### config.mk
export PLATFORM = ihp-sg13g2
export DESIGN_NAME = serial_adder
export DESIGN_NICKNAME = d
export VERILOG_FILES = /design/src/rtl/serial_adder.sv
export SDC_FILE = /design/constraint.sdc
export NUM_CORES = 1
export LEC_CHECK = 0
export BUFFER_PORTS_ARGS = -buffer_cell sg13g2_buf_2
export CORE_MARGIN = 20
export CORE_UTILIZATION = 55
export DETAILED_ROUTE_END_ITERATION = 10
export HOLD_SLACK_MARGIN = 0.02
export PLACE_DENSITY_LB_ADDON = 0.05
export SYNTH_ARGS = -nofsm -noshare
export SYNTH_HDL_FRONTEND = slang
export SYNTH_SLANG_ARGS = --single-unit
### constraint.sdc
create_clock -name clk -period 1.2 [get_ports clk]
set_clock_uncertainty 0.15 [all_clocks]
set_input_delay 0.12 -clock clk [delete_from_list [all_inputs] [get_ports clk]]
set_output_delay 0.12 -clock clk [all_outputs]
set_load 0.02 [all_outputs]
### src/rtl/serial_adder.sv
// serial_adder: bit-serial WIDTH-bit adder built around one fulladder cell.
// Operands are captured on an accepted start and fed LSB-first through the
// full adder, one bit per clock, with the carry held in a flip-flop.
// The result appears on sum/cout together with a one-cycle done pulse.
// Optional feature: define SERIAL_ADDER_OVF_EN to add the registered signed
// overflow output ovf.

module fulladder (
  input  logic a,
  input  logic b,
  input  logic cin,
  output logic sum,
  output logic cout
);

  // Single-bit sum and carry
  always_comb begin
    sum  = a ^ b ^ cin;
    cout = (a & b) | (a & cin) | (b & cin);
  end

endmodule

module serial_adder #(
  parameter int WIDTH = 8
) (
  input  logic             clk,
  input  logic             rst_n,
  input  logic             start,
  input  logic [WIDTH-1:0] a,
  input  logic [WIDTH-1:0] b,
  input  logic             cin,
  output logic             busy,
  output logic             done,
  output logic [WIDTH-1:0] sum,
`ifdef SERIAL_ADDER_OVF_EN
  output logic             cout,
  output logic             ovf
`else
  output logic             cout
`endif
);

  localparam int CNT_W = $clog2(WIDTH);
  localparam logic [CNT_W-1:0] LAST_BIT = CNT_W'(WIDTH - 1);

  typedef enum logic [1:0] {
    IDLE,
    RUN,
    DONE
  } state_t;

  state_t             state_q, state_d;
  logic [WIDTH-1:0]   a_sr_q, a_sr_d;
  logic [WIDTH-1:0]   b_sr_q, b_sr_d;
  logic               carry_q, carry_d;
  logic [CNT_W-1:0]   cnt_q, cnt_d;
  logic [WIDTH-1:0]   part_q, part_d;
  logic [WIDTH-1:0]   sum_q, sum_d;
  logic               cout_q, cout_d;
  logic               busy_q, busy_d;
  logic               done_q, done_d;
`ifdef SERIAL_ADDER_OVF_EN
  logic               ovf_q, ovf_d;
`endif

  logic fa_sum;
  logic fa_cout;

  // The adder cell always sees the current LSBs and the stored carry
  fulladder u_fa (
    .a    (a_sr_q[0]),
    .b    (b_sr_q[0]),
    .cin  (carry_q),
    .sum  (fa_sum),
    .cout (fa_cout)
  );

  // Next-state and datapath: capture on start, shift one bit per RUN cycle
  always_comb begin
    state_d = state_q;
    a_sr_d  = a_sr_q;
    b_sr_d  = b_sr_q;
    carry_d = carry_q;
    cnt_d   = cnt_q;
    part_d  = part_q;
    sum_d   = sum_q;
    cout_d  = cout_q;
`ifdef SERIAL_ADDER_OVF_EN
    ovf_d   = ovf_q;
`endif

    case (state_q)
      IDLE, DONE: begin
        if (start) begin
          a_sr_d  = a;
          b_sr_d  = b;
          carry_d = cin;
          cnt_d   = '0;
          part_d  = '0;
          state_d = RUN;
        end else begin
          state_d = IDLE;
        end
      end

      RUN: begin
        part_d  = {fa_sum, part_q[WIDTH-1:1]};
        carry_d = fa_cout;
        a_sr_d  = {1'b0, a_sr_q[WIDTH-1:1]};
        b_sr_d  = {1'b0, b_sr_q[WIDTH-1:1]};
        cnt_d   = cnt_q + CNT_W'(1);
        if (cnt_q == LAST_BIT) begin
          sum_d   = {fa_sum, part_q[WIDTH-1:1]};
          cout_d  = fa_cout;
`ifdef SERIAL_ADDER_OVF_EN
          // Carry into the MSB differs from carry out of it on overflow
          ovf_d   = carry_q ^ fa_cout;
`endif
          cnt_d   = '0;
          state_d = DONE;
        end
      end

      default: state_d = IDLE;
    endcase

    busy_d = (state_d == RUN);
    done_d = (state_d == DONE);
  end

  // State and all registered outputs; reset aborts any add in progress
  always_ff @(posedge clk or negedge rst_n) begin
    if (!rst_n) begin
      state_q <= IDLE;
      a_sr_q  <= '0;
      b_sr_q  <= '0;
      carry_q <= 1'b0;
      cnt_q   <= '0;
      part_q  <= '0;
      sum_q   <= '0;
      cout_q  <= 1'b0;
      busy_q  <= 1'b0;
      done_q  <= 1'b0;
`ifdef SERIAL_ADDER_OVF_EN
      ovf_q   <= 1'b0;
`endif
    end else begin
      state_q <= state_d;
      a_sr_q  <= a_sr_d;
      b_sr_q  <= b_sr_d;
      carry_q <= carry_d;
      cnt_q   <= cnt_d;
      part_q  <= part_d;
      sum_q   <= sum_d;
      cout_q  <= cout_d;
      busy_q  <= busy_d;
      done_q  <= done_d;
`ifdef SERIAL_ADDER_OVF_EN
      ovf_q   <= ovf_d;
`endif
    end
  end

  assign busy = busy_q;
  assign done = done_q;
  assign sum  = sum_q;
  assign cout = cout_q;
`ifdef SERIAL_ADDER_OVF_EN
  assign ovf  = ovf_q;
`endif

endmodule
* Yosys cells after proc, flatten, opt, wreduce, memory -nomap -nowiden
Cells that the tools add are included.
Widths: inputs -> output; s select.
** Storage, ports and cells
- Bits in registers :: 41
- Output and inout port bits :: 11
- Word-level logic and storage cells :: 43
** Operators by class
- Reductions and logical operators :: 5
- Add/subtract/negate cells :: 1
- Mux-type cells :: 14
- Equal/unequal tests :: 6
- Bitwise operators :: 7
** Operator list (count)
- $pmux 8 s2 :: 3
- $mux 8 :: 3
- $mux 3 :: 2
- $pmux 3 s2 :: 1
- $eq 2x1->1 const B :: 2
- $eq 2x2->1 const B :: 2
- $pmux 2 s2 :: 1
- $reduce_and 2->1 :: 2
- $add 3x1->3 const B :: 1
- $and 1x1->1 :: 3
- $eq 3x3->1 const B :: 1
- $logic_not 2->1 :: 1
- $mux 1 :: 2
- $mux 2 :: 1
- $ne 2x2->1 const B :: 1
- $or 1x1->1 :: 2
- $pmux 1 s2 :: 1
- $reduce_bool 2->1 :: 1
- $reduce_or 2->1 :: 1
- $xor 1x1->1 :: 2

* Logic depth before layout (Yosys ltp)
Gate-level depths: netlist of the first run.
- Depth after elaboration :: 4
- Gate-level depth with buffers :: 5
- Mapped depth without buffers :: 3

* By module
Synthesis of the first run repeated with hierarchy kept, for this count alone.
** Unflattened totals
- Cell total of the unflattened synthesis :: 129
- Area total of the unflattened synthesis :: 3099.0 um^2
** By module, submodules not included
- serial_adder :: area an instance 3046.4 um^2, times used 1, cells each 124
- fulladder :: area an instance 52.6 um^2, times used 1, cells each 5

* Least setup slack after synthesis of the first run
Ideal clock, no wire load.
- Path kind :: register to register
- Start point :: register busy (netlist name)
- End point :: register a_sr_q[0]
- Period minus slack after synthesis :: 1.047 ns
- Data arrival time :: 0.775 ns
- Path slack :: 0.153 ns
- Buffers on the path :: 1
- Stages on the path, launching flop included :: 5
- Setup time :: 0.122 ns
- Cells stage by stage :: dfrbpq_1 > nand2b_2 > buf_4 > mux2_1 > mux2_1
** RTL lines
- to (signal assigned) :: RTL line 150 : a_sr_q <= a_sr_d;
- to (decl) :: RTL line 54 : logic [WIDTH-1:0] a_sr_q, a_sr_d;

==> run metrics, run 1 <==
outcome complete, no violations; reg2reg end a_sr_q[6]$_DFFE_PN0P_; Peak supply drop 4950 uV; First DRT Iteration DRCs 17; crit path kind register to register; Die Wd 115 um; #FFs+latches synth 38; I/O pins 31; Crit Reg-Reg Startpoint busy$_DFF_PN0_; hpwl dp 3680 um; top cells by count, synth dfrbpq_1, mux2_1, o21ai_1; vias in the first global route 1235; crit path DAT 1.06 ns; Die ar. 13200 um2; Area growth syn-to-layout 17.3%; NetSw 1.04 mW; row cnt 19; IO buf count 30; CTS tree built; final WL 4750 um; Reg power frac 0.587; syn_area_per_cell 23.1 um2; GRT overflow 0; combinational family with the most area after synthesis multiplexers; Vias/cell 5.70; HP Class input pin to register; storage element area 1860 um2; synth warn 1; Worst EP required 1.16 ns; P_int 3.43 mW; CTS sink cnt 38; Worst-path clk slew 0.04 ns; Compound-Gate Fraction of Synth Area 0.0568; CP most frequent cell mux2_1; Worst Reg-to-Reg Cells 4; top-area cell type share of the netlist area 0.600; Synthesized Nets 154; fillers 248; largest area contributor in the netlist dfrbpq_1; fraction of layout cells with a size suffix above 1 0.246; crit path cell chain nand2b_2, buf_1, mux2_1, mux2_1; DRC viols 0; first-pass GRT wire length 7470 um; crit start category register; Netlist cell types 21; leak pwr 133 nW; max cap viols 0; CP delay by family, top multiplexers; Max Transition Viols Final 0; WHS Path Cells 3; WL per Instance 24.9 um; die height 115 um; ys flop type dfrbpq_1; final hold vios 0; actual slew at the worst max-slew pin 0.220 ns; Clk pwr share 0.124; Max-slew headroom 0.912; # Taps 0; instance count of the mapped netlist 134; Worst R2R Setup Slack 0.1 ns; pwr dens 1230 nW/um2; total number of vias 1089; CTS Buffer Depth 2; Final setup viols 0; Hold Slack 0.0255 ns; XOR/XNOR Fraction of Synth Area 0.00936; setup TNS 0 ns; Crit-path slowest cell dfrbpq_1; GR Util All Layers 0.0538; Max stage delay on crit path 0.22 ns; maximum fanout along the worst path 6; period utilisation layout 0.918; Routed Antenna Nets 0; Comb pwr share 0.289; clk root buf buf_4; largest net degree at the start of global routing 9; worst hold start a[5]; Post-CTS Setup Inserts 0; Sw Ratio 0.232; core box area 5380 um2; Worst Hold End a_sr_q[5]$_DFFE_PN0P_; Final nets 211; H-Tree Depth 3; placer congestion estimate 0.493; RSZ-0062 raised after global routing false; Multi-input gate area 1100 um2; top cells by area, synth dfrbpq_1, mux2_1, o21ai_1; ant diodes 0; crit path buf inv count 1; cell with the most instances after synthesis dfrbpq_1; initial antenna violation count 0; Critical Path Sink Type register; worst skew pair latency 0.22 ns; Final Critical Period 1.10 ns; TritonCTS buffer count 9; register area share after synthesis 0.600; max-fanout violation count 0; Simple-Gate Fraction of Synth Area 0.0772; Power Total 4.46 mW; fmax 908 MHz; starting density of the core 0.577; Post-Syn Area 3100 um2; post-synthesis mux area share 0.211; iteration count of the initial detailed-routing pass 4
cell usage in the layout, fill, tap and decap left out:
master         netlist  routed
dfrbpq_1            38      38
mux2_1              36      36
buf_2                2      34
o21ai_1             14      14
buf_1                0      13
buf_4                3      10
nand2_1              9       8
inv_1                6       8
nand3_1              8       8
dlygate4sd3_1        0       5
a21oi_1              4       4
or3_1                2       2
nand2b_1             1       1
and3_1               1       1
nand2b_2             1       1
nor2b_2              1       1
nor2b_1              1       1
nor2_1               1       1
xor2_1               1       1
xnor2_1              1       1
nor4_1               1       1
a21o_1               1       1
nand2_2              0       1
worst max-delay path by stage:
stage,start,end,slack (ns),cells past startpoint
6_report,busy$_DFF_PN0_,a_sr_q[6]$_DFFE_PN0P_,0.1,4
5_1_grt,busy$_DFF_PN0_,a_sr_q[6]$_DFFE_PN0P_,0.02,4
4_1_cts,busy$_DFF_PN0_,part_q[6]$_DFFE_PN0P_,0.05,4
3_5_place_dp,busy$_DFF_PN0_,part_q[6]$_DFFE_PN0P_,0.06,4
3_3_place_gp,busy$_DFF_PN0_,part_q[4]$_DFFE_PN0P_,0.13,4
2_1_floorplan,busy$_DFF_PN0_,a_sr_q[0]$_DFFE_PN0P_,0.15,4
timing repair:
| action | 4_1_cts | 5_1_grt |
|---|---|---|
| setup endpoints to repair | 0 | 5 |
| hold buffers | 4 | 1 |
| resized for setup | 0 | 1 |
| endpoints found under the hold margin | 4 | 1 |
per-stage QoR:
stage          instance area (um2)  setup slack [ns]  instances  utilization
6_report                      3640            0.0988        191        0.676
5_1_grt                       3640            0.0249        191        0.676
4_1_cts                       3620            0.0461        190        0.672
3_5_place_dp                  3410            0.0637        175        0.634
3_3_place_gp                  3410             0.135        175        0.634
2_1_floorplan                 3100             0.153        134            -
worst reg2reg max path, stage delays in order, from the launching register on:
cell and delay, ns:
dfrbpq_1 0.22, nand2b_2 0.13, buf_1 0.17, mux2_1 0.20
mux2_1 0.11
state kept, by name (all words and copies together) (netlist names):
name / cells
a_sr_q: 8
b_sr_q: 8
sum: 8
part_q: 7
cnt_q: 3
busy: 1
carry_q: 1
cout: 1
done: 1
layer usage:
metal	track usage	vias up	wire length, um
Metal5	0	-	0
Metal2	0.131	468	2600
Metal3	0.0893	8	2150
Metal4	0	0	6
Metal1	-	613	-
power groups by stage:
stage	Sequential [mW]	Clock, mW	Combinational, mW
2_1_floorplan	2.68	0	0.934
3_3_place_gp	2.63	0	1.27
3_5_place_dp	2.65	0	1.29
4_1_cts	2.63	0.568	1.31
5_1_grt	2.66	0.617	1.42
6_report	2.62	0.553	1.29
final cells by class:
type                            instances  area share
Multi-Input combinational cell         83       0.303
Inverter                                6     0.00898
Clock buffer                            9      0.0359
Timing Repair Buffer                   53       0.137
Sequential cell                        38       0.512
Clock inverter                          2     0.00299
cells by family after synthesis:
group / after synthesis
xor gates and xnor gates: 2
buffers and inverters: 13
muxes: 36
and+or+nand+nor: 26
DFF: 38
AOI/OAI and AO/OA: 19
(Power assumes the default switching activity.)
==> inputs of run 2 (changes only) <==
- CORE_ASPECT_RATIO: default -> 1.1
- CORE_UTILIZATION: 55 -> 49
- clock period: 1.2 -> 0.99 ns (I/O delays scaled with it)
==> run 2 against run 1 <==
Effect of this change:
- the flow now finishes with violations (negative hold slack)
- register-to-register slack got worse by 0.09 ns
- wire length increased by 9.9%
- non-clock buffer count grew 22
- critical path depth is 1 higher
- clock power up 37%
- via count grew 12%
- highest routed layer unchanged
==> run metrics, run 2 (synthesis results as in run 1) <==
CTS tree built; outcome finished with violations; leak pwr 150 nW; Comb pwr share 0.336; crit path kind register to register; clk root buf buf_4; core box area 5980 um2; Sw Ratio 0.233; fillers 269; IO buf count 30; Final Critical Period 0.983 ns; fraction of layout cells with a size suffix above 1 0.289; P_int 4.52 mW; commonest non-fill, non-tap cell in the layout dfrbpq_1; Worst EP required 0.92 ns; Placed Area 3590 um2; pre-CTS setup slack -0.0189 ns; actual slew at the worst max-slew pin 0.170 ns; iteration count of the initial detailed-routing pass 4; maximum fanout along the worst path 7; Crit Reg-Reg Startpoint busy$_DFF_PN0_; First DRT Iteration DRCs 36; final hold vios 1; pwr dens 1420 nW/um2; crit start category register; CTS sink cnt 38; crit path DAT 0.92 ns; most frequent cells in the layout dfrbpq_1, mux2_1, buf_2, dlygate4sd3_1; hpwl dp 3830 um; first-pass GRT wire length 8400 um; Final setup viols 0; CTS Buffer Depth 2; NetSw 1.37 mW; Max-slew headroom 0.932; Area growth syn-to-layout 34.0%; fmax 1020 MHz; worst skew pair latency 0.22 ns; RSZ-0062 raised after global routing true; WL per Instance 24.0 um; GRT overflow 0; placer congestion estimate 0.509; Reg power frac 0.536; ant diodes 0; setup TNS 0 ns; Critical Path Sink Type register; max-fanout violation count 0; Power Total 5.89 mW; period utilisation layout 0.993; CP Launch Point busy$_DFF_PN0_; max cap viols 0; # hold bufs at CTS 18; failing checks negative hold slack; H-Tree Depth 3; Vias/cell 5.62; Worst-path clk slew 0.04 ns; starting density of the core 0.518; Hold Slack -0.00896 ns; Max Transition Viols Final 0; TritonCTS buffer count 9; Die ar. 14300 um2; # Taps 0; row cnt 21; initial antenna violation count 0; Final nets 233; die height 123 um; total number of vias 1225; Peak supply drop 11500 uV; HP Class input pin to register; worst hold start start; worst setup margin 0.00694 ns; GR Util All Layers 0.0529; DRC viols 0; final WL 5230 um; largest net degree at the start of global routing 9; Die Wd 116 um; I/O pins 31; post-route design area 4150 um2; vias in the first global route 1339; Routed Antenna Nets 0; Clk pwr share 0.128
-- run 2: cell types whose count changed in the layout (fill, tap and decap cells not counted), sizes merged --
cell,before,now
buf,57,71
dlygate4sd3,5,18
-- run 2: through the flow --
step,cells,utilization
2_1_floorplan,134,-
3_3_place_gp,180,0.600
3_5_place_dp,180,0.600
4_1_cts,215,0.686
5_1_grt,218,0.695
6_report,218,0.695
-- run 2: path summary, 6_finish.rpt --
kind	cells past startpoint	slack (ns)	to
max in group asynchronous	3	0.10	carry_q$_DFFE_PN0P_
setup reg to reg	5	0.007	part_q[2]$_DFFE_PN0P_
hold / removal	3	-0.009	cnt_q[2]$_DFFE_PN0P_
setup / recovery	5	0.007	part_q[2]$_DFFE_PN0P_
hold reg to reg	2	0.15	part_q[1]$_DFFE_PN0P_
min in group asynchronous	2	0.35	b_sr_q[4]$_DFFE_PN0P_
-- run 2: power by group through the flow --
stage,combinational [mW],clock [mW],sequential [mW]
after global placement,1.79,0,3.17
after floorplan,1.16,0,3.25
after global routing,2.13,0.825,3.21
after CTS,1.93,0.772,3.17
after detailed placement,1.83,0,3.19
final,1.98,0.756,3.16
-- run 2: cell type report --
cell class / count / area, um2 / area share
timing repair buffer: 75 / 965 / 0.232
multi-input combinational: 83 / 1120 / 0.269
clock inverter: 2 / 10.9 / 0.00262
sequential: 38 / 1860 / 0.448
inverter: 6 / 32.7 / 0.00786
clock buffer: 14 / 167 / 0.0402
-- run 2: what timing repair did --
action                                 4_1_cts  5_1_grt
setup endpoints to repair                   18       29
setup buffers                                1        3
gates resized for setup                      5        7
pin swaps                                    0        1
endpoints found under the hold margin       23        1
-- run 2: routing by layer --
layer   global-route usage  vias to the layer above  routed length [um]
Metal2               0.142                      552                2970
Metal4                   0                        0                  37
Metal3              0.0778                        6                2220
Metal5                   0                        -                   0
Metal1                   -                      667                   -
-- run 2: critical path, stage by stage, from the launching register on --
cell and delay [ns]:
dfrbpq_2 0.20, nand2b_2 0.13, buf_4 0.13, nand2_1 0.05
buf_4 0.09, o21ai_1 0.09
==> inputs of run 3 (changes only) <==
- MAX_ROUTING_LAYER: default -> Metal4
==> run 3 against run 2 <==
Effect of this change:
- the run still ends with negative hold slack unresolved
- maximum frequency increased by 0.63%
- clock power down 0.7%
- clock-buffer cell count did not move
- sequential power is essentially flat
- via count down 0.24%
- critical path depth unchanged
- wire length about the same
- final cell count did not move
- combinational power is essentially flat
- first-iteration DRC count up 8.3%
==> run metrics, run 3 (synthesis results as in run 1) <==
fmax 1020 MHz; Max stage delay on crit path 0.20 ns; worst skew pair latency 0.22 ns; # Taps 0; iteration count of the initial detailed-routing pass 4; CP most frequent cell buf_4; Die Wd 116 um; most frequent cells in the layout dfrbpq_1, mux2_1, buf_2, dlygate4sd3_1; CTS Buffer Depth 2; row cnt 21; Vias/cell 5.61; die height 123 um; Finished Layout Cells 218; period utilisation layout 0.987; WL per Instance 24.0 um; IO buf count 30; crit path DAT 0.91 ns; Crit-path slowest cell dfrbpq_2; Worst Reg-to-Reg Cells 5; RSZ-0062 raised after global routing true; crit path kind register to register; Worst EP required 0.92 ns; GR Util All Layers 0.0741; leak pwr 150 nW; GRT overflow 0; fraction of layout cells with a size suffix above 1 0.289; commonest non-fill, non-tap cell in the layout dfrbpq_1; crit start category register; Peak supply drop 11400 uV; Worst R2R Setup Slack 0.01 ns; Max Transition Viols Final 0; starting density of the core 0.518; largest net degree at the start of global routing 9; Critical Path Sink Type register; ant diodes 0; Final nets 233; # hold bufs at CTS 18; WHS Path Cells 3; final WL 5230 um; Max-slew headroom 0.933; vias in the first global route 1339; Final setup viols 0; final hold vios 1; outcome finished with violations; placer congestion estimate 0.635; failing checks negative hold slack; total number of vias 1222; first-pass GRT wire length 8460 um; Worst-path clk slew 0.04 ns; max cap viols 0; Final Critical Period 0.977 ns; initial antenna violation count 0; Power Total 5.88 mW; H-Tree Depth 3; CTS sink cnt 38; DRC viols 0; clk root buf buf_4; TritonCTS buffer count 9; max-fanout violation count 0; pwr dens 1420 nW/um2; HP Class input pin to register; core box area 5980 um2; fillers 269; Hold Slack -0.00804 ns; First DRT Iteration DRCs 39; hpwl dp 3830 um; post-placement cell count 180; crit path cell chain nand2b_2, buf_4, nand2_1, buf_4, o21ai_1; Die ar. 14300 um2; I/O pins 31; Routed Antenna Nets 0; final core occ 0.695; Area growth syn-to-layout 34.0%; pre-CTS setup slack -0.0189 ns; CTS tree built; actual slew at the worst max-slew pin 0.168 ns; maximum fanout along the worst path 7; worst setup margin 0.0131 ns
## run 3: cell counts in the layout (fill, tap and decap cells not counted)
No cell type changed its count.
## run 3: report_power, final
group | switching, mW | internal (mW) | total [mW]
Clock | 0.355 | 0.396 | 0.751
Sequential | 0.212 | 2.94 | 3.16
Combinational | 0.800 | 1.18 | 1.98
## run 3: final timing paths
path | startpoint | to
hold reg to reg | part_q[1]$_DFFE_PN0P_ | part_q[1]$_DFFE_PN0P_
max in group asynchronous | rst_n | carry_q$_DFFE_PN0P_
setup / recovery | busy$_DFF_PN0_ | part_q[2]$_DFFE_PN0P_
hold / removal | start | cnt_q[2]$_DFFE_PN0P_
min in group asynchronous | rst_n | b_sr_q[4]$_DFFE_PN0P_
setup reg to reg | busy$_DFF_PN0_ | part_q[2]$_DFFE_PN0P_
## run 3: worst max-delay path, delay by kind of cell, from the launching register on
kind | cells | cell delay (ns)
simple gates | 2 | 0.17
flops | 1 | 0.20
buf+inv | 2 | 0.22
compound gates | 1 | 0.09
## run 3: stage by stage
step	setup TNS [ns]	instance area [um2]
2_1_floorplan	0	3120
6_report	0	4150
4_1_cts	0	4100
3_3_place_gp	-0.00765	3590
3_5_place_dp	-0.126	3590
5_1_grt	-0.400	4150
## run 3: cell type report
cell class / instances / area, um2 / share of cell area
Multi-Input combinational cell: 83 / 1120 / 0.269
Clock inverter: 2 / 10.9 / 0.00262
Timing Repair Buffer: 75 / 965 / 0.232
Inverter: 6 / 32.7 / 0.00786
Sequential cell: 38 / 1860 / 0.448
Clock buffer: 14 / 167 / 0.0402
## run 3: timing repair
action / in CTS / in global routing
pin swaps: 0 / 1
setup endpoints to repair: 18 / 30
resized for setup: 5 / 7
setup buffers: 1 / 3
hold endpoints to repair: 23 / 1
## run 3: routing by layer
metal	vias up	part of all wire	wire length (um)	track usage
Metal1	668	-	-	-
Metal2	546	0.57	2970	0.143
Metal3	8	0.42	2210	0.0778
Metal4	0	0.0098	51	0
Metal5	-	0	0	-
